**config.mk**
```make
export PLATFORM = asap7
export DESIGN_NAME = pipe_hazard_ctrl
export DESIGN_NICKNAME = d
export VERILOG_FILES = /design/src/rtl/pipe_hazard_ctrl.sv
export SDC_FILE = /design/constraint.sdc
export NUM_CORES = 1
export LEC_CHECK = 0
export ABC_AREA = 1
export BUFFER_PORTS_ARGS = -buffer_cell BUFx3_ASAP7_75t_R
export CAP_MARGIN = 15
export CORE_ASPECT_RATIO = 0.75
export CORE_MARGIN = 2
export CORE_UTILIZATION = 42
export CORNER = BC
export DETAILED_ROUTE_END_ITERATION = 8
export PLACE_DENSITY = 0.67
export SLEW_MARGIN = 10
export SYNTH_ARGS = -nofsm -noshare
export SYNTH_HDL_FRONTEND = slang
export SYNTH_SLANG_ARGS = --single-unit
```
**constraint.sdc**
```tcl
# times in ps, capacitances in fF
create_clock -name clk -period 240 [get_ports clk]
set_input_delay 48 -clock clk [delete_from_list [all_inputs] [get_ports clk]]
set_output_delay 48 -clock clk [all_outputs]
set_load 10 [all_outputs]
```
**src/rtl/pipe_hazard_ctrl.sv**
```systemverilog
// rtl/pipe_hazard_ctrl.sv - 5-stage pipeline hazard sequencer
// Forwarding selects, load-use bubbles, branch flush and memory-port arbitration with watchdog.
module pipe_hazard_ctrl #(
  parameter int FLUSH_DEPTH = 2,
  parameter int MEM_TIMEOUT = 15
) (
  input  logic       clk,
  input  logic       reset,
  input  logic       decd_valid,
  input  logic [3:0] decd_rega,
  input  logic [3:0] decd_regb,
  input  logic       decd_usea,
  input  logic       decd_useb,
  input  logic       exec_valid,
  input  logic       exec_wr_en,
  input  logic       exec_is_load,
  input  logic [3:0] exec_wr_reg,
  input  logic       memw_valid,
  input  logic       memw_wr_en,
  input  logic       memw_mem_req,
  input  logic [3:0] memw_wr_reg,
  input  logic       wrbk_valid,
  input  logic       wrbk_wr_en,
  input  logic [3:0] wrbk_wr_reg,
  input  logic       branch_taken,
  input  logic       fetch_req,
  input  logic       mem_ready,
  output logic [1:0] fwd_a_sel,
  output logic [1:0] fwd_b_sel,
  output logic       stall_front,
  output logic       bubble_exec,
  output logic       flush_front,
  output logic       stall_pipe,
  output logic       mem_grant_data,
  output logic       mem_grant_fetch,
  output logic       mem_timeout_err
);

  typedef enum logic [1:0] {IDLE, DATA_WAIT, FETCH_WAIT} mem_state_t;

  mem_state_t state, state_nxt;
  logic [7:0] wait_cnt, wait_cnt_nxt;
  logic [2:0] flush_cnt;
  logic       timeout_err;
  logic       grant_data, grant_fetch, timeout_hit, stall, flush_active, lu;
  logic       ex_hit_a, ex_hit_b, mw_hit_a, mw_hit_b, wb_hit_a, wb_hit_b;

  function automatic logic [1:0] fwd_select(input logic use_reg, input logic [3:0] rd,
                                            input logic ex_hit, input logic mw_hit,
                                            input logic wb_hit, input logic ex_load);
    if (!use_reg || rd == 4'd15) return 2'd0;
    if (ex_hit)                  return ex_load ? 2'd0 : 2'd1;
    if (mw_hit)                  return 2'd2;
    if (wb_hit)                  return 2'd3;
    return 2'd0;
  endfunction

  assign ex_hit_a = exec_valid && exec_wr_en && (exec_wr_reg == decd_rega);
  assign ex_hit_b = exec_valid && exec_wr_en && (exec_wr_reg == decd_regb);
  assign mw_hit_a = memw_valid && memw_wr_en && (memw_wr_reg == decd_rega);
  assign mw_hit_b = memw_valid && memw_wr_en && (memw_wr_reg == decd_regb);
  assign wb_hit_a = wrbk_valid && wrbk_wr_en && (wrbk_wr_reg == decd_rega);
  assign wb_hit_b = wrbk_valid && wrbk_wr_en && (wrbk_wr_reg == decd_regb);

  assign lu = decd_valid && exec_is_load &&
              ((decd_usea && decd_rega != 4'd15 && ex_hit_a) ||
               (decd_useb && decd_regb != 4'd15 && ex_hit_b));

  always_comb begin
    state_nxt    = state;
    wait_cnt_nxt = wait_cnt;
    grant_data   = 1'b0;
    grant_fetch  = 1'b0;
    timeout_hit  = 1'b0;
    case (state)
      IDLE: begin
        wait_cnt_nxt = 8'd0;
        if (memw_mem_req) begin
          grant_data = 1'b1;
          if (!mem_ready) state_nxt = DATA_WAIT;
        end else if (fetch_req) begin
          grant_fetch = 1'b1;
          if (!mem_ready) state_nxt = FETCH_WAIT;
        end
      end
      DATA_WAIT, FETCH_WAIT: begin
        grant_data  = (state == DATA_WAIT);
        grant_fetch = (state == FETCH_WAIT);
        if (mem_ready) begin
          state_nxt    = IDLE;
          wait_cnt_nxt = 8'd0;
        end else if (wait_cnt == 8'(MEM_TIMEOUT - 1)) begin
          // this wait cycle is the MEM_TIMEOUT-th; abort at the edge
          state_nxt    = IDLE;
          wait_cnt_nxt = 8'd0;
          timeout_hit  = 1'b1;
        end else begin
          wait_cnt_nxt = wait_cnt + 8'd1;
        end
      end
      default: state_nxt = IDLE;
    endcase
  end

  assign stall        = (grant_data || grant_fetch) && !mem_ready;
  assign flush_active = !stall && (branch_taken || flush_cnt != 3'd0);

  always_ff @(posedge clk or posedge reset) begin
    if (reset) begin
      state       <= IDLE;
      wait_cnt    <= 8'd0;
      flush_cnt   <= 3'd0;
      timeout_err <= 1'b0;
    end else begin
      state    <= state_nxt;
      wait_cnt <= wait_cnt_nxt;
      if (timeout_hit) timeout_err <= 1'b1;
      if (!stall) begin
        if (branch_taken)           flush_cnt <= 3'(FLUSH_DEPTH - 1);
        else if (flush_cnt != 3'd0) flush_cnt <= flush_cnt - 3'd1;
      end
    end
  end

  // reset gates the combinational paths so every output reads 0 during reset
  assign fwd_a_sel       = reset ? 2'd0 : fwd_select(decd_usea, decd_rega, ex_hit_a, mw_hit_a, wb_hit_a, exec_is_load);
  assign fwd_b_sel       = reset ? 2'd0 : fwd_select(decd_useb, decd_regb, ex_hit_b, mw_hit_b, wb_hit_b, exec_is_load);
  assign stall_pipe      = !reset && stall;
  assign mem_grant_data  = !reset && grant_data;
  assign mem_grant_fetch = !reset && grant_fetch;
  assign flush_front     = !reset && flush_active;
  assign stall_front     = !reset && !stall && !flush_active && lu;
  assign bubble_exec     = !reset && !stall && !flush_active && lu;
  assign mem_timeout_err = timeout_err;

endmodule

```
Word-level counts from Yosys, hierarchy flattened
Cells that the tools add are included.

$add $sub $neg: 2. Eq/ne operators: 16. Multiplexer cells: 59. Bitwise gates (word level): 1. Reduce and logical (&&, ||, !) cells: 42.

Operators with widths (number): $mux 2 (24); $mux 1 (27); $eq 4x4->1 (6); $logic_and 1x1->1 (24); $mux 8 (2); $pmux 8 s2 (1); $add 8x1->8 const B (1); $eq 4x4->1 const B (2); $eq 8x4->1 const B (1); $ne 4x4->1 const B (2); $logic_not 1->1 (6); $mux 3 (2); $ne 3x3->1 const B (2); $logic_or 1x1->1 (5); $pmux 1 s2 (2); $pmux 2 s2 (1); $reduce_bool 2->1 (2); $reduce_and 3->1 (1); $reduce_bool 3->1 (1); $sub 3x1->3 const B (1); $eq 2x1->1 const B (1); $eq 2x2->1 const B (1); $logic_not 2->1 (1); $ne 2x2->1 const B (1); 3 further kinds (3).

Flip-flop bits (word level): 14. Input bits: 36. Output and inout bits: 11. Logic and storage cells: 124.

Logic depth before layout (Yosys ltp)
Gate-level depths: netlist (run 1).

Depth in word-level cells: 14. Mapped depth: 8. Mapped depth without buffers: 7.

Worst setup path before layout (run 1)
OpenSTA, ideal clock, no wires.

Path kind: input to output. Start point: input reset. End point: output stall_front. Data arrival time: 211.1 ps. Required time: 192.0 ps. Slack: -19.1 ps. Stages on the path: 6. Buffers on the path: 1. Cells stage by stage: INVx1 AND3x1 NAND2x1 OR2x2 AOI21x1 BUFx2.

Longest elaborated chain between the ends: 4.

Ends and longest elaborated chain: start, declared (line 8) `input logic reset,`; $logic_not 1->1; $logic_and 1x1->1 (3 in series); end, declared (line 30) `output logic stall_front,`.

No other way between the ends.

Worst setup path in the final report (run 1)
Start point: register state[1]. End point: output stall_front.

Longest elaborated chain between the ends: 10.

Ends and longest elaborated chain: start, declared (line 41) `mem_state_t state, state_nxt;`; start signal, assigned (line 115) `state <= state_nxt;`; $eq 2x1->1 / $eq 2x2->1 (equally long branches) (line 75, 87, 88); $reduce_or 2->1 (line 75) `case (state)`; $pmux 1 s2 (line 75); $logic_or 1x1->1 * (line 105) `assign stall = (grant_data || grant_fetch) && !mem_ready;`; $logic_and 1x1->1 * (line 105); $logic_not 1->1 * (line 106, 132); $logic_and 1x1->1 (line 106) `assign flush_active = !stall && (branch_taken || flush_cnt != 3'd0);`; $logic_not 1->1 (line 132) `assign stall_front = !reset && !stall && !flush_active && lu;`; $logic_and 1x1->1 * (2 in series) (line 132).

Mark *: on every way between the ends. The rest lies on a longest branch, timed or not.

==> flow_summary.json, run 1 <==
{
  "cts_hold_repair.buffers": 0,
  "avgSynthCellArea_um2": 0.126,
  "vias_per_cell": 5.62,
  "drt_pre_antenna_iters": 2,
  "cts-buffers-inserted": 3,
  "grt-ovfl-total": 0,
  "cts.htree.levels": 1,
  "fin_ws_ps": -2.49,
  "nets": 283,
  "final_cell_mix": "51 x BUFx3, 26 x NOR2x1, 25 x XOR2x2",
  "clkSlewWorstSetupHoldPaths_ps": 20,
  "gp_congestion": 0.532,
  "setup_viol": 2,
  "ioPinCount": 47,
  "diodes": 0,
  "startpoint": "state[1]",
  "vias": 1630,
  "drtAntennaViolNets": 0,
  "status": "finished, violations left",
  "ys_seq_area_share_pct": 23.8,
  "finalCritPeriodShare_pct": 101,
  "grt_first_pass_wirelength_um": 737,
  "clk_latency_ps": 32,
  "violations": "setup timing",
  "portBuffers": 46,
  "rows": 22,
  "slew_viol_final": 0,
  "fmax_mhz": 4120,
  "setup_tns_ps": -4.75,
  "drive_gt1_share_pct": 45.5,
  "p_leak_nw": 18.3,
  "wl_per_cell_um": 1.54,
  "post-route-cell-area_um2": 29.3,
  "rsz0062_at_grt": "true",
  "ys_types": 23,
  "end_kind": "output pin",
  "cp_max_fo": 4,
  "arrival_ps": 194,
  "synth_area_um2": 22.3,
  "cp.required_ps": 192,
  "vdd_drop_max_v": 0.00630,
  "worst_pin_slew_ps": 44.4,
  "die_w_um": 12.4,
  "grt.total_usage_pct": 4.38,
  "yosysTopAreaCellShare_pct": 23.8,
  "grt_max_degree": 11,
  "place_area_um2": 28.3,
  "fin_skew_ps": 3.14,
  "cts_tree": "built",
  "dieArea_um2": 128,
  "root_buffer": "BUFx2",
  "hp-class": "in2async",
  "post-dp-hpwl_um": 403,
  "yosysWarnings": 1,
  "area_growth_syn_to_layout_pct": 31.5,
  "syn_inst": 177,
  "first_iter_violations": 17,
  "grt_pass1_vias": 1584,
  "slew-limit-headroom_pct": 86.1,
  "crit_type": "reg2out",
  "r2r_start": "state[0]",
  "maxCapViolCount": 0,
  "hold_viol_final": 0,
  "mostFrequentLayoutCell": "BUFx3",
  "wl_um": 446,
  "start_util_pct": 45.1,
  "yosys_register_bits": 14,
  "die-height_um": 10.3,
  "critPathLaunchType": "register",
  "yosysTopAreaCell": "DFFASRHQNx1",
  "route.detailed.drc": 0,
  "yosys-top-cells-area": "DFFASRHQNx1 24%, XOR2x2 18%, NOR2x1 10%, OAI21x1 6.3%, NAND2x1 5.9%",
  "cellPowerDensity_mw_per_mm2": 15700,
  "period_needed_ps": 242,
  "cts.sinks": 14,
  "cts_max_path_buffers": 2,
  "core-area_um2": 49.4
}
## cell usage after synthesis, drive strengths merged
master / instances
AO21: 6
INV: 26
BUF: 2
AOI21: 7
NAND3: 5
TIEHI: 1
AND2: 11
OAI21: 12
AND3: 7
XNOR2: 5
OAI22: 2
XOR2: 25
AND4: 1
NOR3: 3
OR2: 2
NAND2: 15
NOR2: 29
DFFASRHQN: 14
OA21: 4
## worst max-delay path, stage by stage, from the launching register on
cell	delay [ps]
DFFASRHQNx1	48
INVx2	9
AO21x1	18
NAND2x1	11
AOI21x1	19
OR2x2	21
AOI21x1	14
BUFx6f	19
## layout make-up
cell class | count | area, um^2
Fill cell | 287 | 20.1
Tap cell | 44 | 1.28
Multi-Input combinational cell | 134 | 15.6
Sequential cell | 14 | 5.31
Tie cell | 14 | 0.612
Inverter | 26 | 1.18
Timing Repair Buffer | 54 | 4.90
Clock buffer | 4 | 0.394
## where the power goes
part           total [mW]  switching (mW)  internal, mW
sequential         0.0970          0.0153        0.0817
combinational       0.298           0.162         0.136
clock              0.0651          0.0296        0.0355
## final timing paths
| path | endpoint | slack (ps) | depth (start not counted) |
|---|---|---|---|
| min in group clk | state[0] | 27 | 3 |
| max in group asynchronous | wait_cnt[4] | 180 | 3 |
| max | stall_front | -2 | 7 |
| min | flush_cnt[2] | 17 | 2 |
| max reg2reg | wait_cnt[1] | 62 | 7 |
| min reg2reg | mem_timeout_err | 47 | 2 |
## registers in the layout, summed over array words and instances, names as in the netlist
name,cells
flush_cnt,3
mem_timeout_err,1
state,2
wait_cnt,8
## layer usage
metal | vias up | wire length, um | track usage, %
M1 | 674 | - | -
M4 | 29 | 48 | 2.52
M5 | 0 | 27 | 1.95
M3 | 86 | 198 | 7.79
M2 | 841 | 171 | 9.29
M7 | - | 0 | 0
M6 | 0 | 0 | 0
## through the flow
step                utilization (%)  total power, mW  hold slack [ps]  std cells  worst slack (ps)
floorplan                         -            0.321             44.6        190             -7.38
global placement               57.3            0.378             46.4        281              8.65
detailed placement             57.3            0.378             47.1        281              8.09
CTS                            58.7            0.450             16.8        287             -1.70
global route                   59.3            0.478             15.9        290             -9.07
finish                         59.3            0.460             17.0        290             -2.49
## kinds of logic after synthesis
kind of cell	after synthesis	synth area share (%)
xor gates and xnor gates	30	21.6
buffers and inverters	28	5.82
and+or+nand+nor	73	33.1
DFF	14	23.8
other	1	0.196
AOI/OAI and AO/OA	31	15.4
## what timing repair did
action / CTS / global route
hold endpoints to repair: 0 / 0
setup buffers: 2 / 3
endpoints found under the setup margin: 3 / 3
resized for setup: 4 / 2
pin swaps: 1 / 1
Note: power is estimated with default switching activity, not from simulation.
==> run 2, diff against run 1 <==
--- a/config.mk
+++ b/config.mk
@@ -10,10 +10,11 @@
 export CAP_MARGIN = 15
 export CORE_ASPECT_RATIO = 0.75
 export CORE_MARGIN = 2
-export CORE_UTILIZATION = 42
+export CORE_UTILIZATION = 54
 export CORNER = BC
 export DETAILED_ROUTE_END_ITERATION = 8
-export PLACE_DENSITY = 0.67
+export GPL_TIMING_DRIVEN = 1
+export PLACE_DENSITY = 0.87
 export SLEW_MARGIN = 10
 export SYNTH_ARGS = -nofsm -noshare
 export SYNTH_HDL_FRONTEND = slang
==> flow_summary.json, run 2 (synthesis results as in run 1) <==
{
  "start_util_pct": 56.2,
  "rows": 20,
  "drt_pre_antenna_iters": 4,
  "startpoint": "state[1]",
  "root_buffer": "BUFx2",
  "cts.sinks": 14,
  "r2r_cells": 8,
  "grt_max_degree": 17,
  "cellPowerDensity_mw_per_mm2": 15100,
  "post-route-cell-area_um2": 28.8,
  "cts.repair.resized": 0,
  "grt_pass1_vias": 1568,
  "slew-limit-headroom_pct": 85.7,
  "slew_viol_final": 0,
  "r2r_start": "state[1]",
  "ioPinCount": 47,
  "die_w_um": 11.4,
  "critPathMaxStageDelay_ps": 47,
  "wl_um": 443,
  "rsz0062_at_grt": "true",
  "final_cell_mix": "53 x BUFx3, 26 x NOR2x1, 25 x XOR2x2",
  "cp.buffers_inverters": 2,
  "cts_tree": "built",
  "diodes": 0,
  "worstHoldStart": "memw_mem_req",
  "vias_per_cell": 5.78,
  "grt_first_pass_wirelength_um": 695,
  "final_util_pct": 72.5,
  "crit_type": "reg2out",
  "drtAntennaViolNets": 0,
  "vdd_drop_max_v": 0.00586,
  "p_leak_nw": 17.8,
  "drive_gt1_share_pct": 45.1,
  "cp_common_cell": "AOI21x1",
  "maxCapViolCount": 0,
  "cts_hold_repair.buffers": 0,
  "cts-buffers-inserted": 3,
  "grt-ovfl-total": 0,
  "multi_input_area_um2": 15.6,
  "m3_length_um": 197,
  "setup_viol": 0,
  "cts_max_path_buffers": 2,
  "hold_viol_final": 0,
  "worst_pin_slew_ps": 45.7,
  "core-area_um2": 39.7,
  "portBuffers": 46,
  "n_fill_cell": 200,
  "cts.htree.levels": 1,
  "grt.total_usage_pct": 4.88,
  "cp.required_ps": 192,
  "first_iter_violations": 35,
  "crit_path_end": "bubble_exec",
  "end_kind": "output pin",
  "regMostFlops": "wait_cnt",
  "dieArea_um2": 109,
  "critPathLaunchType": "register",
  "fmax_mhz": 4200,
  "totalPowerFinal_mw": 0.434,
  "period_needed_ps": 238,
  "clk_latency_ps": 30,
  "m2_length_um": 163,
  "reg_top3": "wait_cnt (8), flush_cnt (3), state (2)",
  "vias": 1641,
  "r2r_end": "wait_cnt[1]",
  "path_delay_family": "flip-flops",
  "path_cells": "INVx2, AO21x1, NAND2x1, AOI21x1, OR2x2, AOI21x1, BUFx3",
  "gp_congestion": 0.553,
  "largest_reg_flops": 8,
  "regToRegSetupSlack_ps": 57,
  "cpMaxStageDelayCell": "DFFASRHQNx1",
  "critical_path_depth": 7,
  "mostFrequentLayoutCell": "BUFx3",
  "nets": 282,
  "regArea_um2": 5.31,
  "status": "completed",
  "area_growth_syn_to_layout_pct": 29.1,
  "finalCritPeriodShare_pct": 99.1,
  "arrival_ps": 190,
  "fin_skew_ps": 2.01,
  "route.detailed.drc": 0,
  "die-height_um": 9.56,
  "clkSlewWorstSetupHoldPaths_ps": 17,
  "hp-class": "in2reg",
  "wl_m4_um": 54,
  "wl_per_cell_um": 1.56,
  "place_area_um2": 28.2,
  "cp_max_fo": 4,
  "post-dp-hpwl_um": 400
}
## run 2: cell count changes in the layout (fill, tap and decap cells not counted)
cell,before,now
BUFx6f,3,0
BUFx3,51,53
BUFx8,1,0
## run 2: layout make-up
type,instances,area share (%)
tie cells,14,2.13
flip-flops and latches,14,18.5
well taps,40,4.06
inverters,26,4.11
clock buffers,3,0.761
repair buffers,53,16.1
multi-input cells,134,54.4
## run 2: stage by stage
step           instances  setup slack, ps  hold WS (ps)  TNS [ps]
3_5_place_dp         277             14.3          46.3         0
3_3_place_gp         277             15.0          46.4         0
2_1_floorplan        190            -7.38          44.6     -7.38
4_1_cts              280            0.324          30.9         0
5_1_grt              284            -5.54          30.1     -11.4
6_report             284             2.12          31.0         0
## run 2: worst min-delay path: stages
cell,delay (ps)
BUFx3,11
NAND2x1,9
OAI21x1,7
## run 2: worst min-delay path by stage
stage                     slack (ps)  cells past startpoint               to
after floorplan                   45                      2     flush_cnt[2]
after global routing              30                      3         state[0]
final                             31                      3         state[0]
after CTS                         31                      3         state[0]
after detailed placement          46                      2     flush_cnt[2]
after global placement            46                      2  mem_timeout_err
## run 2: what timing repair did
action,4_1_cts,5_1_grt
endpoints found under the setup margin,2,3
setup buffers,0,4
cloned,0,0
pin swaps,1,0
## run 2: power by group
part | internal [mW] | leakage [nW] | switching [mW]
combinational | 0.131 | 16.2 | 0.163
sequential | 0.0819 | 1.45 | 0.0156
clock | 0.0170 | 0.130 | 0.0252
total | 0.230 | 17.8 | 0.204
## run 2: layer usage
metal	track usage (%)	part of all wire (%)
M3	9.15	44
M6	0	0
M2	9.80	37
M4	2.94	12
M7	0	0
M5	2.06	6.1
==> run 3, diff against run 2 <==
--- a/config.mk
+++ b/config.mk
@@ -5,12 +5,11 @@
 export SDC_FILE = /design/constraint.sdc
 export NUM_CORES = 1
 export LEC_CHECK = 0
-export ABC_AREA = 1
 export BUFFER_PORTS_ARGS = -buffer_cell BUFx3_ASAP7_75t_R
 export CAP_MARGIN = 15
 export CORE_ASPECT_RATIO = 0.75
 export CORE_MARGIN = 2
-export CORE_UTILIZATION = 54
+export CORE_UTILIZATION = 53
 export CORNER = BC
 export DETAILED_ROUTE_END_ITERATION = 8
 export GPL_TIMING_DRIVEN = 1
==> flow_summary.json, run 3 <==
{
  "maxCapViolCount": 0,
  "post-dp-hpwl_um": 456,
  "slew-limit-headroom_pct": 83.0,
  "first_iter_violations": 56,
  "m3_length_um": 247,
  "hp-class": "in2async",
  "mostFrequentLayoutCell": "BUFx3",
  "yosys-top-cells-count": "22 x INVx1, 14 x DFFASRHQNx1, 13 x XOR2x2, 10 x AND3x1, 9 x XNOR2x2",
  "cts.sinks": 14,
  "cp_max_fo": 4,
  "p_leak_nw": 15.6,
  "status": "finished, violations left",
  "fmax_mhz": 4170,
  "cts.htree.levels": 1,
  "crit_type": "reg2out",
  "critPathMaxStageDelay_ps": 56,
  "avgSynthCellArea_um2": 0.131,
  "cts_max_path_buffers": 2,
  "regMostFlops": "wait_cnt",
  "wl_um": 534,
  "switching_share_pct": 37.6,
  "fin_ws_ps": -0.0175,
  "finalCritPeriodShare_pct": 100,
  "portBuffers": 46,
  "synth_area_um2": 20.4,
  "place_inst": 250,
  "rows": 19,
  "diodes": 0,
  "yosys_register_bits": 14,
  "end_kind": "output pin",
  "drtAntennaViolNets": 0,
  "synth_flop_cell": "DFFASRHQNx1",
  "drive_gt1_share_pct": 46.1,
  "crit_path_end": "bubble_exec",
  "arrival_ps": 192,
  "r2r_cells": 4,
  "grt_max_degree": 12,
  "regToRegSetupSlack_ps": 54,
  "largest_reg_flops": 8,
  "grt-ovfl-total": 0,
  "yosysTopAreaCell": "DFFASRHQNx1",
  "startpoint": "state[0]",
  "cts_hold_repair.buffers": 0,
  "setup_viol": 1,
  "grt.total_usage_pct": 6.24,
  "die-height_um": 9.37,
  "layoutNonFillerInstCount": 257,
  "top_layer_used": "M5",
  "start_util_pct": 56.2,
  "comb_power_share_pct": 47.1,
  "vias": 1751,
  "wl_per_cell_um": 2.08,
  "synth_most_common_cell": "INVx1",
  "final_cell_mix": "49 x BUFx3, 21 x INVx1, 14 x DFFASRHQNx1, 14 x TIEHIx1, 13 x XOR2x2",
  "grt_first_pass_wirelength_um": 838,
  "yosysWarnings": 1,
  "area_growth_syn_to_layout_pct": 30.4,
  "period_needed_ps": 240,
  "drt_pre_antenna_iters": 2,
  "seqPwrFrac_pct": 26.3,
  "n_fill_cell": 195,
  "syn_inst": 156,
  "dieArea_um2": 105,
  "r2r_start": "wait_cnt[2]",
  "setup_tns_ps": -0.0175,
  "pre_cts_slack_ps": 10.4,
  "p_switching_mw": 0.0906,
  "cts_tree": "built",
  "gp_congestion": 0.561,
  "worst_pin_slew_ps": 54.4,
  "cp.required_ps": 192,
  "nets": 256,
  "die_w_um": 11.2,
  "reg_top3": "wait_cnt (8), flush_cnt (3), state (2)",
  "core-area_um2": 36.3,
  "vias_per_cell": 6.81,
  "grt_pass1_vias": 1677,
  "critPathLaunchType": "register",
  "wl_m4_um": 57,
  "hold_viol_final": 0,
  "yosys-top-cells-area": "DFFASRHQNx1 26%, XOR2x2 10%, XNOR2x2 7.1%, INVx1 4.7%, AND3x1 4.3%",
  "ys_types": 38,
  "ys_seq_area_share_pct": 26.0,
  "yosysTopAreaCellShare_pct": 26.0,
  "multi_input_area_um2": 13.4,
  "clk_latency_ps": 31,
  "r2r_end": "wait_cnt[7]",
  "synth_async_sr_flop_share_pct": 100,
  "internal_power_mw": 0.150,
  "cts-buffers-inserted": 3,
  "rsz0062_at_grt": "true",
  "cellPowerDensity_mw_per_mm2": 9060,
  "root_buffer": "BUFx2",
  "route.detailed.drc": 0,
  "fin_skew_ps": 1.82,
  "m2_length_um": 186,
  "vdd_drop_max_v": 0.00322,
  "slew_viol_final": 0,
  "clkSlewWorstSetupHoldPaths_ps": 18,
  "regArea_um2": 5.31,
  "violations": "setup timing",
  "path_cells": "INVx2, OR4x2, NAND2x2, OA211x2, BUFx6f",
  "ioPinCount": 47,
  "cpMaxStageDelayCell": "DFFASRHQNx1",
  "p_clk_share_pct": 26.6
}
==> run 3: cell count changes after synthesis, moves of 4 or more <==
| cell | previous run | this run |
|---|---|---|
| NAND2x1 | 15 | 7 |
| OR3x1 | 0 | 7 |
| XOR2x2 | 25 | 13 |
| BUFx6f | 0 | 4 |
| OAI21x1 | 12 | 2 |
| NOR2x1 | 26 | 7 |
| XNOR2x2 | 5 | 9 |
| AOI21x1 | 7 | 2 |
| NAND3x1 | 5 | 0 |
| AND4x1 | 1 | 8 |
| AND2x2 | 10 | 5 |
==> run 3: per-stage QoR <==
| step | total power, mW | hold slack [ps] | utilization, % | area [um^2] |
|---|---|---|---|---|
| final | 0.241 | 27.0 | 73.3 | 26.6 |
| after global routing | 0.247 | 26.7 | 73.3 | 26.6 |
| after CTS | 0.238 | 25.8 | 72.8 | 26.4 |
| after detailed placement | 0.174 | 40.8 | 70.7 | 25.6 |
| after global placement | 0.171 | 39.7 | 70.7 | 25.6 |
| after floorplan | 0.142 | 38.3 | - | 21.0 |
==> run 3: area by class of cell <==
class | count | area share, %
multi-input combinational | 112 | 50.5
sequential | 14 | 19.9
timing repair buffer | 52 | 17.8
tap | 38 | 4.16
inverter | 23 | 3.89
tie | 14 | 2.30
clock buffer | 4 | 1.48
==> run 3: how the worst min path moves through the flow <==
stage	to
2_1_floorplan	flush_cnt[2]
3_3_place_gp	flush_cnt[2]
3_5_place_dp	flush_cnt[2]
4_1_cts	state[0]
5_1_grt	state[0]
6_report	wait_cnt[0]
==> run 3: logic make-up after synthesis <==
logic type	synth area share, %
flops	26.0
other cells	0.214
buf+inv	8.57
xor+xnor	17.3
simple gates	28.9
compound gates	19.1
==> run 3: power groups by stage <==
stage / combinational [mW] / clock (mW) / sequential, mW
floorplan: 0.0801 / 0 / 0.0620
global placement: 0.107 / 0 / 0.0647
detailed placement: 0.109 / 0 / 0.0650
CTS: 0.111 / 0.0637 / 0.0634
global route: 0.117 / 0.0661 / 0.0637
finish: 0.113 / 0.0641 / 0.0635
==> run 3: metal layers <==
| layer | vias up | track usage, % |
|---|---|---|
| M1 | 664 | - |
| M2 | 920 | 13.5 |
| M3 | 135 | 12.0 |
| M4 | 32 | 1.82 |
| M5 | 0 | 3.09 |
| M6 | 0 | 0 |
| M7 | - | 0 |
==> run 3: critical path: cells and delay by family (launching register included) <==
kind | cells | cell delay [ps]
buffers and inverters | 2 | 27
AO/OA/AOI/OAI | 1 | 24
flip-flops | 1 | 56
AND/OR/NAND/NOR | 2 | 50
==> run 3: repair_timing <==
action,CTS,global route
resized for setup,6,3
setup buffers,2,1
hold endpoints to repair,0,0
pin swaps,3,1
endpoints found under the setup margin,2,3
